This design was run with modified .lib files in place of the original ASAP7 PDK's. Gate delays, capacitances and power were changed (see the excerpt below), so these are not the results of the original ASAP7. The PDK's .lef, .gds and wire RC files are unchanged.

**src/rtl/hazard_ctrl.sv**
```systemverilog
// Load-use stall and taken-branch flush controller for a five-stage ARMv8-subset pipeline.
// Keeps a one-entry shadow of the instruction in EX and saturating event counters.
module hazard_ctrl #(
    parameter int FLUSH_CYCLES = 2,
    parameter int CNT_W        = 16
) (
    input  logic             clk,
    input  logic             reset,
    input  logic [31:0]      id_instr,
    input  logic             id_valid,
    input  logic             ex_br_taken,
    output logic             pc_stall,
    output logic             ifid_stall,
    output logic             idex_bubble,
    output logic             ifid_flush,
    output logic [CNT_W-1:0] stall_cnt,
    output logic [CNT_W-1:0] flush_cnt
);

    typedef enum logic [1:0] {RUN, LSTALL, FLUSH} state_t;

    localparam logic [1:0] FLUSH_INIT = 2'(FLUSH_CYCLES - 1);

    state_t           state_q, state_d;
    logic [1:0]       fcnt_q, fcnt_d;
    logic             ex_load_q, ex_load_d;
    logic [4:0]       ex_rd_q, ex_rd_d;
    logic [CNT_W-1:0] stall_cnt_q, stall_cnt_d;
    logic [CNT_W-1:0] flush_cnt_q, flush_cnt_d;

    logic is_ldur, is_stur, is_b, is_cbz, is_bcond;
    logic use_rn, use_rm, use_rt;
    logic src_hit, load_use;
    logic unused_bits;

    assign is_ldur  = (id_instr[31:21] == 11'b11111000010);
    assign is_stur  = (id_instr[31:21] == 11'b11111000000);
    assign is_b     = (id_instr[31:26] == 6'b000101);
    assign is_cbz   = (id_instr[31:24] == 8'b10110100);
    assign is_bcond = (id_instr[31:24] == 8'b01010100);

    assign use_rn = ~(is_b | is_bcond | is_cbz);
    assign use_rm = (id_instr[28:25] == 4'b0101);
    assign use_rt = is_stur | is_cbz;

    assign src_hit = (use_rn & (id_instr[9:5]   == ex_rd_q))
                   | (use_rm & (id_instr[20:16] == ex_rd_q))
                   | (use_rt & (id_instr[4:0]   == ex_rd_q));

    assign load_use = (state_q == RUN) & id_valid & ex_load_q
                    & (ex_rd_q != 5'd31) & src_hit;

    // Immediate/shift bits never name a register.
    assign unused_bits = ^id_instr[15:10];

    // NOTE: every output and next-state signal gets a default first so no latch is inferred.
    always_comb begin
        state_d     = state_q;
        fcnt_d      = fcnt_q;
        pc_stall    = 1'b0;
        ifid_stall  = 1'b0;
        idex_bubble = 1'b0;
        ifid_flush  = 1'b0;
        if (!reset) begin
            case (state_q)
                RUN, LSTALL: begin
                    if (ex_br_taken) begin
                        ifid_flush  = 1'b1;
                        idex_bubble = 1'b1;
                        // A single squashed cycle is covered by the branch cycle itself.
                        if (FLUSH_CYCLES > 1) begin
                            state_d = FLUSH;
                            fcnt_d  = FLUSH_INIT;
                        end else begin
                            state_d = RUN;
                        end
                    end else if (load_use) begin
                        pc_stall    = 1'b1;
                        ifid_stall  = 1'b1;
                        idex_bubble = 1'b1;
                        state_d     = LSTALL;
                    end else begin
                        state_d = RUN;
                    end
                end
                FLUSH: begin
                    ifid_flush  = 1'b1;
                    idex_bubble = 1'b1;
                    if (ex_br_taken) begin
                        fcnt_d = FLUSH_INIT;
                    end else if (fcnt_q <= 2'd1) begin
                        fcnt_d  = 2'd0;
                        state_d = RUN;
                    end else begin
                        fcnt_d = fcnt_q - 2'd1;
                    end
                end
                default: state_d = RUN;
            endcase
        end
    end

    always_comb begin
        ex_load_d   = idex_bubble ? 1'b0 : (id_valid & is_ldur);
        ex_rd_d     = idex_bubble ? 5'd0 : id_instr[4:0];
        stall_cnt_d = (pc_stall && stall_cnt_q != '1)   ? stall_cnt_q + CNT_W'(1) : stall_cnt_q;
        flush_cnt_d = (ifid_flush && flush_cnt_q != '1) ? flush_cnt_q + CNT_W'(1) : flush_cnt_q;
    end

    // NOTE: state flops use non-blocking assignments so all registers update together at the edge.
    always_ff @(posedge clk or posedge reset) begin
        if (reset) begin
            state_q     <= RUN;
            fcnt_q      <= 2'd0;
            ex_load_q   <= 1'b0;
            ex_rd_q     <= 5'd0;
            stall_cnt_q <= '0;
            flush_cnt_q <= '0;
        end else begin
            state_q     <= state_d;
            fcnt_q      <= fcnt_d;
            ex_load_q   <= ex_load_d;
            ex_rd_q     <= ex_rd_d;
            stall_cnt_q <= stall_cnt_d;
            flush_cnt_q <= flush_cnt_d;
        end
    end

    assign stall_cnt = stall_cnt_q;
    assign flush_cnt = flush_cnt_q;

endmodule

```
**config.mk**
```make
export PLATFORM = asap7
export DESIGN_NAME = hazard_ctrl
export DESIGN_NICKNAME = d
export VERILOG_FILES = /design/src/rtl/hazard_ctrl.sv
export SDC_FILE = /design/constraint.sdc
export NUM_CORES = 1
export LEC_CHECK = 0
export ABC_AREA = 1
export BUFFER_PORTS_ARGS = -buffer_cell BUFx2_ASAP7_75t_R
export CELL_PAD_IN_SITES_DETAIL_PLACEMENT = 0
export CELL_PAD_IN_SITES_GLOBAL_PLACEMENT = 1
export CORE_UTILIZATION = 30
export CORNER = TC
export CTS_CLUSTER_DIAMETER = 25
export DETAILED_ROUTE_END_ITERATION = 6
export PLACE_DENSITY = 0.6
export SLEW_MARGIN = 20
export SYNTH_ARGS = -nofsm -noshare
export SYNTH_HDL_FRONTEND = slang
export SYNTH_SLANG_ARGS = --single-unit
export TC_NLDM_LIB_FILES = /design/modified/asap7sc7p5t_AO_RVT_TT_nldm_211120.lib /design/modified/asap7sc7p5t_INVBUF_RVT_TT_nldm_220122.lib /design/modified/asap7sc7p5t_OA_RVT_TT_nldm_211120.lib /design/modified/asap7sc7p5t_SIMPLE_RVT_TT_nldm_211120.lib /design/modified/asap7sc7p5t_SEQ_RVT_TT_nldm_220123.lib
```
**constraint.sdc**
```tcl
# times in ps, capacitances in fF
create_clock -name clk -period 549 [get_ports clk]
set_input_delay 54.9 -clock clk [delete_from_list [all_inputs] [get_ports clk]]
set_output_delay 54.9 -clock clk [all_outputs]
set_load 3 [all_outputs]
```
**asap7_excerpts/config.mk**
```make
# Excerpt of asap7/config.mk
# A value set with ?= is a default, which the design's own settings replace.
export DONT_USE_CELLS          = *x1p*_ASAP7* *xp*_ASAP7*
export DONT_USE_CELLS          += SDF* ICG*
export IO_PLACER_H             ?= M4
export IO_PLACER_V             ?= M5
export MIN_ROUTING_LAYER       ?= M2
export MIN_CLK_ROUTING_LAYER   ?= M4
export MAX_ROUTING_LAYER       ?= M7
```
**asap7_excerpts/tech.lef**
```lef
# Excerpt of asap7/lef/asap7_tech_1x_201209.lef
LAYER M2
  TYPE ROUTING ;
  DIRECTION HORIZONTAL ;
  WIDTH 0.018 ;
  PITCH 0.045 0.036 ;
END M2
LAYER M3
  TYPE ROUTING ;
  DIRECTION VERTICAL ;
  PITCH 0.036 ;
  WIDTH 0.018 ;
END M3
LAYER M4
  TYPE ROUTING ;
  DIRECTION HORIZONTAL ;
  PITCH 0.048 ;
  WIDTH 0.024 ;
END M4
LAYER M5
  TYPE ROUTING ;
  DIRECTION VERTICAL ;
  PITCH 0.048 ;
  WIDTH 0.024 ;
END M5
LAYER M6
  TYPE ROUTING ;
  DIRECTION HORIZONTAL ;
  PITCH 0.064 ;
  WIDTH 0.032 ;
END M6
LAYER M7
  TYPE ROUTING ;
  DIRECTION VERTICAL ;
  PITCH 0.064 ;
  WIDTH 0.032 ;
  TYPE ROUTING ;
  DIRECTION VERTICAL ;
END M7
# Excerpt of asap7/lef/asap7sc7p5t_28_R_1x_220121a.lef
SITE asap7sc7p5t
  CLASS CORE ;
  SIZE 0.054 BY 0.270 ;
END asap7sc7p5t
```
**asap7_excerpts/setRC.tcl**
```tcl
# Excerpt of asap7/setRC.tcl
# kohm/um and fF/um, for estimates until the routed wires are extracted.
set_layer_rc -layer M2 -resistance 4.62311E-02 -capacitance 1.84542E-01
set_layer_rc -layer M3 -resistance 3.63251E-02 -capacitance 1.53955E-01
set_layer_rc -layer M4 -resistance 2.03083E-02 -capacitance 1.89434E-01
set_layer_rc -layer M5 -resistance 1.93005E-02 -capacitance 1.71593E-01
set_layer_rc -layer M6 -resistance 1.18619E-02 -capacitance 1.76146E-01
set_layer_rc -layer M7 -resistance 1.25311E-02 -capacitance 1.47030E-01
set_wire_rc -signal -resistance 3.23151E-02 -capacitance 1.73323E-01
set_wire_rc -clock -resistance 5.13971E-02 -capacitance 1.44549E-01
```
**asap7_excerpts/modified/cells.lib**
```liberty
/* Modified .lib (not the original ASAP7 values) */
/* An excerpt, not the whole library; the values are the modified ones that the flow read. It holds,
   for a selection of cell families, the type with the most instances after synthesis (run 1). It
   also covers part of the worst setup path after synthesis (run 1). Delay tables are given for some
   arcs of that path, cut to the rows and columns near its slews and loads. Where several tables fit
   an arc's edges, the slowest sets its delay; tables that set no delay on this path are left out.
   Further tables are examples, with their first few index points only. All files have the units and
   conditions of the first. Other cells, attributes and tables are omitted. */
/* /design/modified/asap7sc7p5t_AO_RVT_TT_nldm_211120.lib (modified) */
library (asap7sc7p5t_AO_RVT_TT_nldm_211120) {
  delay_model : table_lookup;
  capacitive_load_unit (1,ff);
  leakage_power_unit : "1pW";
  time_unit : "1ps";
  voltage_unit : "1V";
  nom_voltage : 0.7;
  lu_table_template (delay_template_7x7_x1) {
    variable_1 : input_net_transition;
    variable_2 : total_output_net_capacitance;
  }
  power_lut_template (power_template_7x7_x1) {
    variable_1 : input_transition_time;
    variable_2 : total_output_net_capacitance;
  }
  cell (AOI21x1_ASAP7_75t_R) {
    area : 0.11664;
    leakage_power () {
      value : 168.855;
    }
    pin (Y) {
      direction : output;
      function : "(!A1 * !B) + (!A2 * !B)";
      timing () {
        related_pin : "A2";
        timing_sense : negative_unate;
        timing_type : combinational;
        cell_fall (delay_template_7x7_x1) {
          index_1 ("20, 40");
          index_2 ("1.44, 2.88, 5.76");
          values ( \
            "14.4303, 19.1169, 28.0156", \
            "18.1218, 23.5793, 33.1942" \
          );
        }
      }
      timing () {
        related_pin : "B";
        timing_sense : negative_unate;
        timing_type : combinational;
        when : "(A1 * !A2)";
        cell_rise (delay_template_7x7_x1) {
          index_1 ("20, 40, 80");
          index_2 ("0.36, 0.72, 1.44, 2.88, 5.76");
          values ( \
            "14.1233, 16.071, 19.3569, 25.4547, 37.6064", \
            "18.1846, 20.7036, 25.1557, 32.4939, 44.8259", \
            "23.4415, 26.8907, 32.8144, 42.7005, 58.4781" \
          );
        }
      }
      internal_power () {
        related_pin : "B";
        when : "(!A1 * !A2)";
        rise_power (power_template_7x7_x1) {
          index_1 ("5, 10");
          index_2 ("0.36, 0.72, 1.44");
          values ( \
            "0.421071, 0.427623, 0.435617", \
            "0.411534, 0.419683, 0.427055" \
          );
        }
      }
    }
    pin (A1) {
      direction : input;
      capacitance : 1.6354;
    }
    pin (A2) {
      direction : input;
      capacitance : 1.41603;
    }
    pin (B) {
      direction : input;
      capacitance : 1.66752;
    }
  }
}
/* /design/modified/asap7sc7p5t_INVBUF_RVT_TT_nldm_220122.lib (modified) */
library (asap7sc7p5t_INVBUF_RVT_TT_nldm_211120) {
  lu_table_template (delay_template_7x7_x1) {
    variable_1 : input_net_transition;
    variable_2 : total_output_net_capacitance;
  }
  cell (BUFx12f_ASAP7_75t_R) {
    area : 0.26244;
    pin (Y) {
      direction : output;
      function : "A";
      timing () {
        related_pin : "A";
        timing_sense : positive_unate;
        timing_type : combinational;
        cell_rise (delay_template_7x7_x1) {
          index_1 ("20, 40");
          index_2 ("5.76, 11.52, 23.04");
          values ( \
            "38.1667, 43.0308, 51.5446", \
            "47.3672, 52.3575, 61.0436" \
          );
        }
      }
    }
    pin (A) {
      direction : input;
      capacitance : 2.38974;
    }
  }
  cell (BUFx3_ASAP7_75t_R) {
    area : 0.08748;
    pin (Y) {
      direction : output;
      function : "A";
      timing () {
        related_pin : "A";
        timing_sense : positive_unate;
        timing_type : combinational;
        cell_rise (delay_template_7x7_x1) {
          index_1 ("10, 20, 40");
          index_2 ("5.76, 11.52");
          values ( \
            "44.8342, 59.7365", \
            "50.9563, 65.6987", \
            "61.1028, 76.0309" \
          );
        }
      }
    }
    pin (A) {
      direction : input;
      capacitance : 0.642182;
    }
  }
  cell (BUFx6f_ASAP7_75t_R) {
    area : 0.1458;
    leakage_power () {
      value : 511.59;
    }
    pin (Y) {
      direction : output;
      function : "A";
    }
    pin (A) {
      direction : input;
      capacitance : 1.22693;
    }
  }
  cell (INVx1_ASAP7_75t_R) {
    area : 0.04374;
    leakage_power () {
      value : 65.4833;
    }
    pin (Y) {
      direction : output;
      function : "!A";
    }
    pin (A) {
      direction : input;
      capacitance : 0.818305;
    }
  }
  cell (INVx2_ASAP7_75t_R) {
    area : 0.05832;
    pin (Y) {
      direction : output;
      function : "!A";
      timing () {
        related_pin : "A";
        timing_sense : negative_unate;
        timing_type : combinational;
        cell_fall (delay_template_7x7_x1) {
          index_1 ("20, 40, 80, 160");
          index_2 ("2.88, 5.76");
          values ( \
            "15.5729, 21.728", \
            "20.7296, 29.0778", \
            "27.4873, 39.1686", \
            "36.1648, 52.0897" \
          );
        }
      }
    }
    pin (A) {
      direction : input;
      capacitance : 1.57451;
    }
  }
}
/* /design/modified/asap7sc7p5t_OA_RVT_TT_nldm_211120.lib (modified) */
library (asap7sc7p5t_OA_RVT_TT_nldm_211120) {
  lu_table_template (delay_template_7x7_x1) {
    variable_1 : input_net_transition;
    variable_2 : total_output_net_capacitance;
  }
  cell (OA21x2_ASAP7_75t_R) {
    area : 0.10206;
    leakage_power () {
      value : 215.165;
    }
    pin (Y) {
      direction : output;
      function : "(A1 * B) + (A2 * B)";
      timing () {
        related_pin : "B";
        timing_sense : positive_unate;
        timing_type : combinational;
        when : "(A1 * !A2)";
        cell_rise (delay_template_7x7_x1) {
          index_1 ("20, 40, 80, 160, 320");
          index_2 ("1.44, 2.88");
          values ( \
            "42.6428, 48.8452", \
            "49.5089, 55.7867", \
            "59.8137, 66.2624", \
            "74.212, 80.9662", \
            "93.2108, 100.665" \
          );
        }
      }
    }
    pin (A1) {
      direction : input;
      capacitance : 0.765464;
    }
    pin (A2) {
      direction : input;
      capacitance : 0.80715;
    }
    pin (B) {
      direction : input;
      capacitance : 0.790263;
    }
  }
}
/* /design/modified/asap7sc7p5t_SIMPLE_RVT_TT_nldm_211120.lib (modified) */
library (asap7sc7p5t_SIMPLE_RVT_TT_nldm_211120) {
  lu_table_template (delay_template_7x7_x1) {
    variable_1 : input_net_transition;
    variable_2 : total_output_net_capacitance;
  }
  power_lut_template (power_template_7x7_x1) {
    variable_1 : input_transition_time;
    variable_2 : total_output_net_capacitance;
  }
  cell (AND3x1_ASAP7_75t_R) {
    area : 0.08748;
    leakage_power () {
      value : 171.292;
    }
    pin (Y) {
      direction : output;
      function : "(A * B * C)";
      timing () {
        related_pin : "A";
        timing_sense : positive_unate;
        timing_type : combinational;
        cell_rise (delay_template_7x7_x1) {
          index_1 ("5, 10");
          index_2 ("0.72, 1.44");
          values ( \
            "29.1313, 34.1618", \
            "30.8547, 35.9482" \
          );
        }
      }
    }
    pin (A) {
      direction : input;
      capacitance : 0.57796;
    }
    pin (B) {
      direction : input;
      capacitance : 0.541955;
    }
    pin (C) {
      direction : input;
      capacitance : 0.541244;
    }
  }
  cell (NAND2x1_ASAP7_75t_R) {
    area : 0.08748;
    leakage_power () {
      value : 119.519;
    }
    pin (Y) {
      direction : output;
      function : "(!A) + (!B)";
      timing () {
        related_pin : "A";
        timing_sense : negative_unate;
        timing_type : combinational;
        cell_rise (delay_template_7x7_x1) {
          index_1 ("5, 10");
          index_2 ("0.72, 1.44");
          values ( \
            "15.5657, 20.0119", \
            "18.1387, 22.731" \
          );
        }
      }
    }
    pin (A) {
      direction : input;
      capacitance : 1.37635;
    }
    pin (B) {
      direction : input;
      capacitance : 1.37656;
    }
  }
  cell (NOR2x1_ASAP7_75t_R) {
    area : 0.08748;
    leakage_power () {
      value : 77.9597;
    }
    pin (Y) {
      direction : output;
      function : "(!A * !B)";
      timing () {
        related_pin : "A";
        timing_sense : negative_unate;
        timing_type : combinational;
        cell_rise (delay_template_7x7_x1) {
          index_1 ("5, 10, 20");
          index_2 ("0.72, 1.44, 2.88");
          values ( \
            "12.9146, 16.8187, 24.5098", \
            "15.0069, 18.9418, 26.6729", \
            "18.3289, 22.7074, 30.4799" \
          );
        }
      }
    }
    pin (A) {
      direction : input;
      capacitance : 1.11151;
    }
    pin (B) {
      direction : input;
      capacitance : 1.12907;
    }
  }
  cell (OR4x1_ASAP7_75t_R) {
    area : 0.10206;
    leakage_power () {
      value : 104.816;
    }
    pin (Y) {
      direction : output;
      function : "(A) + (B) + (C) + (D)";
      timing () {
        related_pin : "A";
        timing_sense : positive_unate;
        timing_type : combinational;
        cell_rise (delay_template_7x7_x1) {
          index_1 ("5, 10");
          index_2 ("0.72, 1.44, 2.88");
          values ( \
            "25.2385, 30.9713, 41.8603", \
            "28.4079, 34.1137, 45.0128" \
          );
        }
      }
    }
    pin (A) {
      direction : input;
      capacitance : 0.721372;
    }
    pin (B) {
      direction : input;
      capacitance : 0.667745;
    }
    pin (C) {
      direction : input;
      capacitance : 0.66281;
    }
    pin (D) {
      direction : input;
      capacitance : 0.686351;
    }
  }
  cell (TIEHIx1_ASAP7_75t_R) {
    area : 0.04374;
    leakage_power () {
      value : 1.63968;
    }
    pin (H) {
      direction : output;
      function : "1";
    }
  }
  cell (XOR2x2_ASAP7_75t_R) {
    area : 0.16038;
    leakage_power () {
      value : 337.406;
    }
    pin (Y) {
      direction : output;
      function : "(A * !B) + (!A * B)";
      timing () {
        related_pin : "A";
        timing_sense : positive_unate;
        timing_type : combinational;
        when : "!B";
        cell_rise (delay_template_7x7_x1) {
          index_1 ("5, 10, 20");
          index_2 ("1.44, 2.88, 5.76");
          values ( \
            "28.6687, 33.5308, 41.8636", \
            "30.17, 35.0287, 43.3614", \
            "32.9537, 37.7898, 46.0934" \
          );
        }
      }
      internal_power () {
        related_pin : "B";
        when : "!A";
        rise_power (power_template_7x7_x1) {
          index_1 ("5, 10");
          index_2 ("1.44, 2.88");
          values ( \
            "0.249554, 0.257359", \
            "0.246023, 0.254258" \
          );
        }
      }
    }
    pin (A) {
      direction : input;
      capacitance : 1.04975;
    }
    pin (B) {
      direction : input;
      capacitance : 1.10812;
    }
  }
}
/* /design/modified/asap7sc7p5t_SEQ_RVT_TT_nldm_220123.lib (modified) */
library (asap7sc7p5t_SEQ_RVT_TT_nldm_220123) {
  lu_table_template (delay_template_7x7) {
    variable_1 : input_net_transition;
    variable_2 : total_output_net_capacitance;
  }
  power_lut_template (passive_power_template_7x1) {
    variable_1 : input_transition_time;
  }
  cell (DFFASRHQNx1_ASAP7_75t_R) {
    area : 0.37908;
    leakage_power () {
      value : 326.067;
    }
    pin (QN) {
      direction : output;
      function : "IQN";
      timing () {
        related_pin : "CLK";
        timing_sense : non_unate;
        timing_type : rising_edge;
        cell_rise (delay_template_7x7) {
          index_1 ("5, 10");
          index_2 ("0.72, 1.44");
          values ( \
            "50.2603, 55.3431", \
            "51.9505, 57.0317" \
          );
        }
      }
    }
    pin (CLK) {
      direction : input;
      capacitance : 0.486044;
      internal_power () {
        when : "(!D * !RESETN * !SETN * !QN)";
        rise_power (passive_power_template_7x1) {
          index_1 ("5, 10, 20");
          values ( \
            "0.429893, 0.425214, 0.417357" \
          );
        }
      }
    }
    pin (D) {
      direction : input;
      capacitance : 0.589763;
    }
    pin (RESETN) {
      direction : input;
      capacitance : 0.776779;
    }
    pin (SETN) {
      direction : input;
      capacitance : 1.13342;
    }
    ff (IQN,IQNN) {
      clear : "!SETN";
      clocked_on : "CLK";
      next_state : "!D";
      preset : "!RESETN";
    }
  }
}
```
Results with the modified .lib:
# The excerpt's cells in the synthesized netlist (run 1)
[synth_cell_usage]
columns = ["cell", "count", "area_um2"]
rows = [
  ["AOI21x1", 48, 5.599],
  ["DFFASRHQNx1", 42, 15.921],
  ["INVx1", 40, 1.750],
  ["NOR2x1", 24, 2.100],
  ["AND3x1", 19, 1.662],
  ["XOR2x2", 17, 2.726],
  ["NAND2x1", 12, 1.050],
  ["INVx2", 8, 0.467],
  ["BUFx6f", 5, 0.729],
  ["BUFx3", 4, 0.350],
  ["BUFx12f", 3, 0.787],
  ["OA21x2", 3, 0.306],
  ["OR4x1", 1, 0.102],
  ["TIEHIx1", 1, 0.044],
  ["other types (15)", 67, 7.932],
  ["total", 294, 41.524],
]

# Cell delays on the worst setup path before layout (run 1)
# Ideal clock, no wire load.
[synth_path_start]
path_kind = "in2reg"
port_arrival_ps = 54.9
[synth_arcs]
columns = ["cell", "arc", "edges", "input_slew_ps", "fanout", "output_load_fF", "arc_delay_ps"]
rows = [
  ["INVx2", "A->Y", "fall->rise", 0.0, 46, 35.56, 86.8],
  ["OA21x2", "B->Y", "rise->rise", 188.2, 2, 2.41, 82.2],
  ["OA21x2", "B->Y", "rise->rise", 33.6, 1, 0.64, 43.8],
  ["BUFx3", "A->Y", "rise->rise", 16.7, 5, 7.62, 53.7],
  ["INVx2", "A->Y", "rise->fall", 49.9, 3, 3.93, 25.7],
  ["AOI21x1", "B->Y", "fall->rise", 28.9, 1, 2.39, 26.3],
  ["BUFx12f", "A->Y", "rise->rise", 34.6, 10, 15.65, 52.9],
  ["BUFx12f", "A->Y", "rise->rise", 33.9, 10, 14.76, 51.9],
  ["AOI21x1", "A2->Y", "rise->fall", 32.5, 1, 1.66, 17.5],
  ["AOI21x1", "B->Y", "fall->rise", 30.2, 1, 0.59, 17.6],
]
[synth_path_end]
arrival_ps = 513.5
t_required_ps = 521.4
slack_ps = 7.9

Results with the modified .lib:
==> metrics.md, run 1 <==
| Metric | Value |
|---|---|
| Hold WS | `9.50 ps` |
| Critical path required time | `494 ps` |
| Critical Path AT | `474 ps` |
| CP max FO | `5` |
| Clk slew on worst S/H paths | `46 ps` |
| H-tree Lvls | `2` |
| Ant. Diodes | `0` |
| Starting Density | `30.5%` |
| Fin Clk Skew | `6.24 ps` |
| F_max | `1890 MHz` |
| CP Launch Type | `flop` |
| Slew Viols, Final | `0` |
| WL per Instance | `1.52 um` |
| Remaining routing DRC violations | `0` |
| Total CTS buffers | `5` |
| Leading post-synthesis cells by cell area | `DFFASRHQNx1 (38%), AOI21x1 (13%), XOR2x2 (6.6%)` |
| Detailed router's first-iteration violation count | `31` |
| Sequential share of the synthesized area | `38.3%` |
| Synthesized instance count | `294` |
| Layout Utilization | `37.8%` |
| DR pass1 iterations | `4` |
| Number of global-route vias before repair | `2716` |
| Synth-to-layout area growth | `23.8%` |
| Actual slew at the worst max-slew pin | `140 ps` |
| Final Hold Vio Count | `0` |
| Total Wirelength | `765 um` |
| Slew HR | `56.4%` |
| Congestion Overflow GR | `0` |
| Pint | `202 uW` |
| Clock network power share | `18.9%` |
| Sw Ratio | `31.5%` |
| Status | `completed` |
| Distinct cells, synth | `29` |
| Pleak | `0.0536 uW` |
| Share of cells above drive strength 1 | `38.1%` |
| Die height | `13.8 um` |
| Clk root buf | `BUFx4` |
| RSZ-0062 raised after global routing | `true` |
| Final Cell Area | `51.4 um2` |
| Placed Cells | `480` |
| Synth Register Bits | `42` |
| Worst setup EP type | `primary output` |
| Area fraction of the dominant cell type after synthesis | `38.3%` |
| Die area | `189 um2` |
| DR vias | `2794` |
| Comb pwr share | `34.6%` |
| Clk sinks | `42` |
| Fin crit period | `529 ps` |
| Count leader, synth | `AOI21x1` |
| Commonest cells in the netlist | `AOI21x1 (48), DFFASRHQNx1 (42), INVx1 (40)` |
| Fin cells | `503` |
| Worst hold path type | `input port to flop` |
| Gpl congestion | `0.497` |
| Total Nets Final | `453` |
| # IOs | `72` |
| Antenna viol nets, final | `0` |
| Port Buffers | `65` |
| Maximum ir drop on the vdd rail | `1440 uV` |
| NetSw | `93.0 uW` |
| Predominant post-synthesis flop cell | `DFFASRHQNx1` |
| Row cnt | `43` |
| HPWL after DPL | `584 um` |
| R2R Setup Slk | `37 ps` |
| Reg power frac | `46.5%` |
| Max-cap viol count | `0` |
| Clk Latency, worst-skew pair | `118 ps` |
| Biggest area consumer among synthesized cells | `DFFASRHQNx1` |
| Die W | `13.8 um` |
| Power density cells | `5750 nW/um2` |
| CP Class | `flop to primary output` |
| CTS max path bufs | `2` |
| Final setup vio count | `0` |
| First-pass GRT wire length | `1.28 mm` |
| Asr flop ratio synth | `100%` |
| Dpl cell area | `49.3 um2` |
| CTS tree | `built` |
| Largest net degree at the start of global routing | `46` |
| Synth warn | `1` |
| CORE AREA | `136 um2` |
| Post-Syn Area | `41.5 um2` |
| Mapped Avg Cell Area | `0.141 um2` |
| GRT Total Usage | `5.26%` |
| Final period utilization | `96.4%` |
| Routed vias/inst | `5.55` |
==> layout by cell type, fill, tap and decap left out, types with 15 or more instances in the layout <==
cell	count
AND2x2	17
AND3x1	18
AO21x1	18
AOI21x1	48
BUFx2	74
BUFx3	15
DFFASRHQNx1	42
INVx1	40
NOR2x1	24
TIEHIx1	42
XOR2x2	17
==> power groups by stage <==
stage	combinational, uW	clock, uW	sequential [uW]
CTS	101	57.9	138
floorplan	82.8	0	141
global placement	99.3	0	142
finish	102	55.8	137
detailed placement	99.9	0	142
global route	108	60.6	138
==> worst paths after layout <==
check	cells after the start	end	from
max	7	ifid_stall	ex_rd_q[3]$_DFF_PP0_
min	3	state_q[1]$_DFFE_PP0P_	reset
max reg2reg	9	flush_cnt[2]$_DFFE_PP0P_	flush_cnt[1]$_DFFE_PP0P_
min reg2reg	1	state_q[1]$_DFFE_PP0P_	state_q[1]$_DFFE_PP0P_
max in group asynchronous	4	flush_cnt[8]$_DFFE_PP0P_	reset
min in group asynchronous	4	stall_cnt[8]$_DFFE_PP0P_	reset
==> sequential cells by signal, indices dropped and copies added (netlist names) <==
name       flops
flush_cnt     16
state_q        2
ex_load_q      1
ex_rd_q        5
stall_cnt     16
fcnt_q         2
==> logic make-up (layout without fill, tap and decap cells) <==
family	Yosys count	count (layout)	share of synthesized area, %
AND/OR/NAND/NOR	87	87	20.8
AO/OA/AOI/OAI	75	75	20.0
buffers and inverters	62	144	10.3
flip-flops	42	42	38.3
XOR/XNOR	27	27	10.4
other	1	42	0.105
==> through the flow <==
step                TNS (ps)  setup slack [ps]  power (uW)
CTS                        0              3.62         297
global route           -6.69             -3.64         306
finish                     0              19.6         295
floorplan                  0              7.93         224
global placement           0              36.8         241
detailed placement         0              36.6         242
==> per-layer routing <==
metal  part of all wire, %  track usage (%)  routed length (um)
M2                      40             11.2                 308
M3                      48             10.2                 370
M4                     7.3             2.61                  56
M5                     3.9             1.86                  30
M6                       0                0                   0
M7                       0                0                   0
==> critical path, stage by stage, from the launching register on <==
cell and delay (ps):
DFFASRHQNx1 89, XNOR2x2 60, NOR2x1 23, NAND3x1 21
AO21x1 32, AOI21x1 30, AND3x4 53, BUFx3 47
==> cell type report <==
class	instances	area (um2)
Inverter	48	2.22
Fill cell	691	84.7
Sequential cell	42	15.9
Tie cell	42	1.84
Multi-Input combinational cell	189	21.4
Timing Repair Buffer	89	6.85
Tap cell	86	2.51
Clock buffer	7	0.656
==> timing repair <==
action,in CTS,in global routing
endpoints found under the hold margin,7,1
setup buffers,1,6
pin swaps,0,3
endpoints found under the setup margin,2,3
gates resized for setup,4,0
hold buffers,8,1
(Power assumes the default switching activity.)
==> run 2: changes to the inputs <==
ABC_AREA = 0   (was 1)
Results with the modified .lib:
==> run 2 against run 1 <==
The flow now finishes with violations (negative setup slack); flip-flop and latch count did not move; synthesized cell count fell by 11%; sequential share of layout area fell by 0.18 points; combinational power fell by 10%; sequential power fell by 9%; clock skew rose by 2.5 ps; hold slack got worse by 1.9 ps; critical path type is now flop to flop.
==> metrics.md, run 2 <==
| Metric | Value |
|---|---|
| Wire length on M2 | `326 um` |
| Ant. Diodes | `0` |
| Gpl congestion | `0.522` |
| CTS max path bufs | `2` |
| Row cnt | `40` |
| Max-cap viol count | `0` |
| Synth-to-layout area growth | `39.0%` |
| Slew Viols, Final | `0` |
| Area fraction of the dominant cell type after synthesis | `42.8%` |
| Asr flop ratio synth | `100%` |
| Synth Register Bits | `42` |
| Post-Syn Area | `37.2 um2` |
| WL per Instance | `1.60 um` |
| Mapped Avg Cell Area | `0.142 um2` |
| Filler cell count | `655` |
| CP Class | `flop to flop` |
| M4 Wirelength | `50 um` |
| Most common cell after layout, fill and taps aside | `BUFx2` |
| Commonest non-fill, non-tap cells in the layout | `BUFx2 (68), BUFx3 (46), INVx1 (44)` |
| Worst setup EP type | `flop` |
| Setup WS pre-CTS | `-89.5 ps` |
| Congestion Overflow GR | `0` |
| Share of cells above drive strength 1 | `45.9%` |
| Fin cells | `503` |
| Predominant post-synthesis flop cell | `DFFASRHQNx1` |
| Total Nets Final | `458` |
| Clk root buf | `BUFx4` |
| Setup TNS | `-1669 ps` |
| Total CTS buffers | `5` |
| Power density cells | `5330 nW/um2` |
| Detailed router's first-iteration violation count | `83` |
| Final Hold Vio Count | `0` |
| Maximum ir drop on the vdd rail | `1810 uV` |
| Number of global-route vias before repair | `2928` |
| F_max | `1560 MHz` |
| Count leader, synth | `INVx1` |
| Distinct cells, synth | `27` |
| Leading post-synthesis cells by cell area | `DFFASRHQNx1 (43%), XNOR2x2 (7.3%), XOR2x2 (5.6%)` |
| CTS tree | `built` |
| Slew HR | `54.7%` |
| Synthesized instance count | `262` |
| CP Launch Type | `flop` |
| H-tree Lvls | `2` |
| Routed vias/inst | `5.81` |
| Sequential share of the synthesized area | `42.8%` |
| Final period utilization | `117%` |
| Worst path max stage delay | `102 ps` |
| CP max stage cell | `OR5x1` |
| Dpl cell area | `48.3 um2` |
| Remaining routing DRC violations | `0` |
| Clk Latency, worst-skew pair | `117 ps` |
| Routed wl M3 | `386 um` |
| Biggest area consumer among synthesized cells | `DFFASRHQNx1` |
| DR pass1 iterations | `2` |
| Die W | `13.1 um` |
| Commonest cells in the netlist | `INVx1 (45), DFFASRHQNx1 (42), XNOR2x2 (17)` |
| Largest net degree at the start of global routing | `46` |
| Die area | `173 um2` |
| CP most frequent cell | `OR4x1` |
| Placed Cells | `469` |
| Critical path required time | `647 ps` |
| Clk slew on worst S/H paths | `51 ps` |
| Fin Clk Skew | `8.72 ps` |
| CP cell instances | `OR4x1, OR4x2, OR4x1, OR5x1, NAND2x1, BUFx6f, OR3x2, XNOR2x1` |
| Antenna viol nets, final | `0` |
| Final setup vio count | `34` |
| HPWL after DPL | `622 um` |
| Worst hold path type | `input port to flop` |
| Pleak | `0.0581 uW` |
| Total Wirelength | `807 um` |
| DR vias | `2923` |
| Port Buffers | `65` |
| Synth warn | `1` |
| Starting Density | `31.1%` |
| Final Cell Area | `51.7 um2` |
| Status | `finished, violations left` |
| Clk sinks | `42` |
| Failing checks | `negative setup slack` |
| Fin crit period | `643 ps` |
| GRT Total Usage | `5.74%` |
| RSZ-0062 raised after global routing | `true` |
| Die height | `13.1 um` |
| Actual slew at the worst max-slew pin | `145 ps` |
| First-pass GRT wire length | `1.33 mm` |
| CP max FO | `5` |
| CORE AREA | `120 um2` |
| # IOs | `72` |
| Critical Path AT | `741 ps` |
| Setup WS post-layout | `-93.7 ps` |
## run 2: kinds of logic (layout without fill, tap and decap cells)
family                 count (synthesis)  in the layout  share of synthesized area (%)
buffers and inverters                 59            179                           8.23
other                                  1             42                          0.118
flip-flops                            42             42                           42.8
AND/OR/NAND/NOR                       94             94                           24.8
XOR/XNOR                              34             34                           14.8
AO/OA/AOI/OAI                         32             32                           9.21
## run 2: timing repair
item / in CTS / in global routing
gates resized for setup: 10 / 3
endpoints found under the hold margin: 5 / 0
pin swaps: 20 / 14
setup buffers: 13 / 8
endpoints found under the setup margin: 33 / 34
hold buffers: 6 / 0
## run 2: stage by stage
| step | util (%) | hold slack [ps] | power (uW) |
|---|---|---|---|
| global route | 43.2 | 6.22 | 284 |
| detailed placement | 40.4 | 72.4 | 218 |
| CTS | 42.7 | 7.95 | 276 |
| floorplan | - | 60.8 | 187 |
| finish | 43.2 | 7.58 | 275 |
| global placement | 40.4 | 71.9 | 218 |
## run 2: layout make-up
cell class	instances	area, um2	area share, %
multi-input combinational	160	18.2	35.2
clock inverter	2	0.117	0.226
timing repair buffer	126	10.7	20.7
inverter	45	1.98	3.84
tie	42	1.84	3.55
clock buffer	6	0.627	1.21
tap	80	2.33	4.51
sequential	42	15.9	30.8
## run 2: path summary, 6_finish.rpt
path                                      startpoint                        end  slack [ps]  depth (start not counted)
setup / recovery            flush_cnt[3]$_DFFE_PP0P_  flush_cnt[13]$_DFFE_PP0P_         -94                          8
hold / removal                           id_instr[0]       ex_rd_q[0]$_DFF_PP0_           8                          3
setup reg to reg            flush_cnt[3]$_DFFE_PP0P_  flush_cnt[13]$_DFFE_PP0P_         -94                          8
hold reg to reg            stall_cnt[11]$_DFFE_PP0P_  stall_cnt[11]$_DFFE_PP0P_          71                          1
max in group asynchronous                      reset  stall_cnt[13]$_DFFE_PP0P_         486                          3
min in group asynchronous                      reset   stall_cnt[6]$_DFFE_PP0P_          19                          3
## run 2: critical path, delay by kind of cell, from the launching register on
kind | cells | cell delay (ps)
flops | 1 | 70
simple gates | 6 | 462
xor+xnor | 1 | 31
buf+inv | 1 | 60
## run 2: where the power goes
part / total (uW) / switching [uW] / leakage [uW] / internal (uW)
registers: 125 / 6.68 / 0.00784 / 119
logic: 91.5 / 39.1 / 0.0492 / 52.4
clock network: 58.4 / 31.6 / 0.00105 / 26.8
## run 2: routing by layer
layer | global-route usage (%) | vias to the layer above
M5 | 2.40 | 2
M3 | 11.3 | 135
M2 | 12.7 | 1580
M6 | 0 | 0
M7 | 0 | -
M1 | - | 1160
M4 | 1.79 | 46
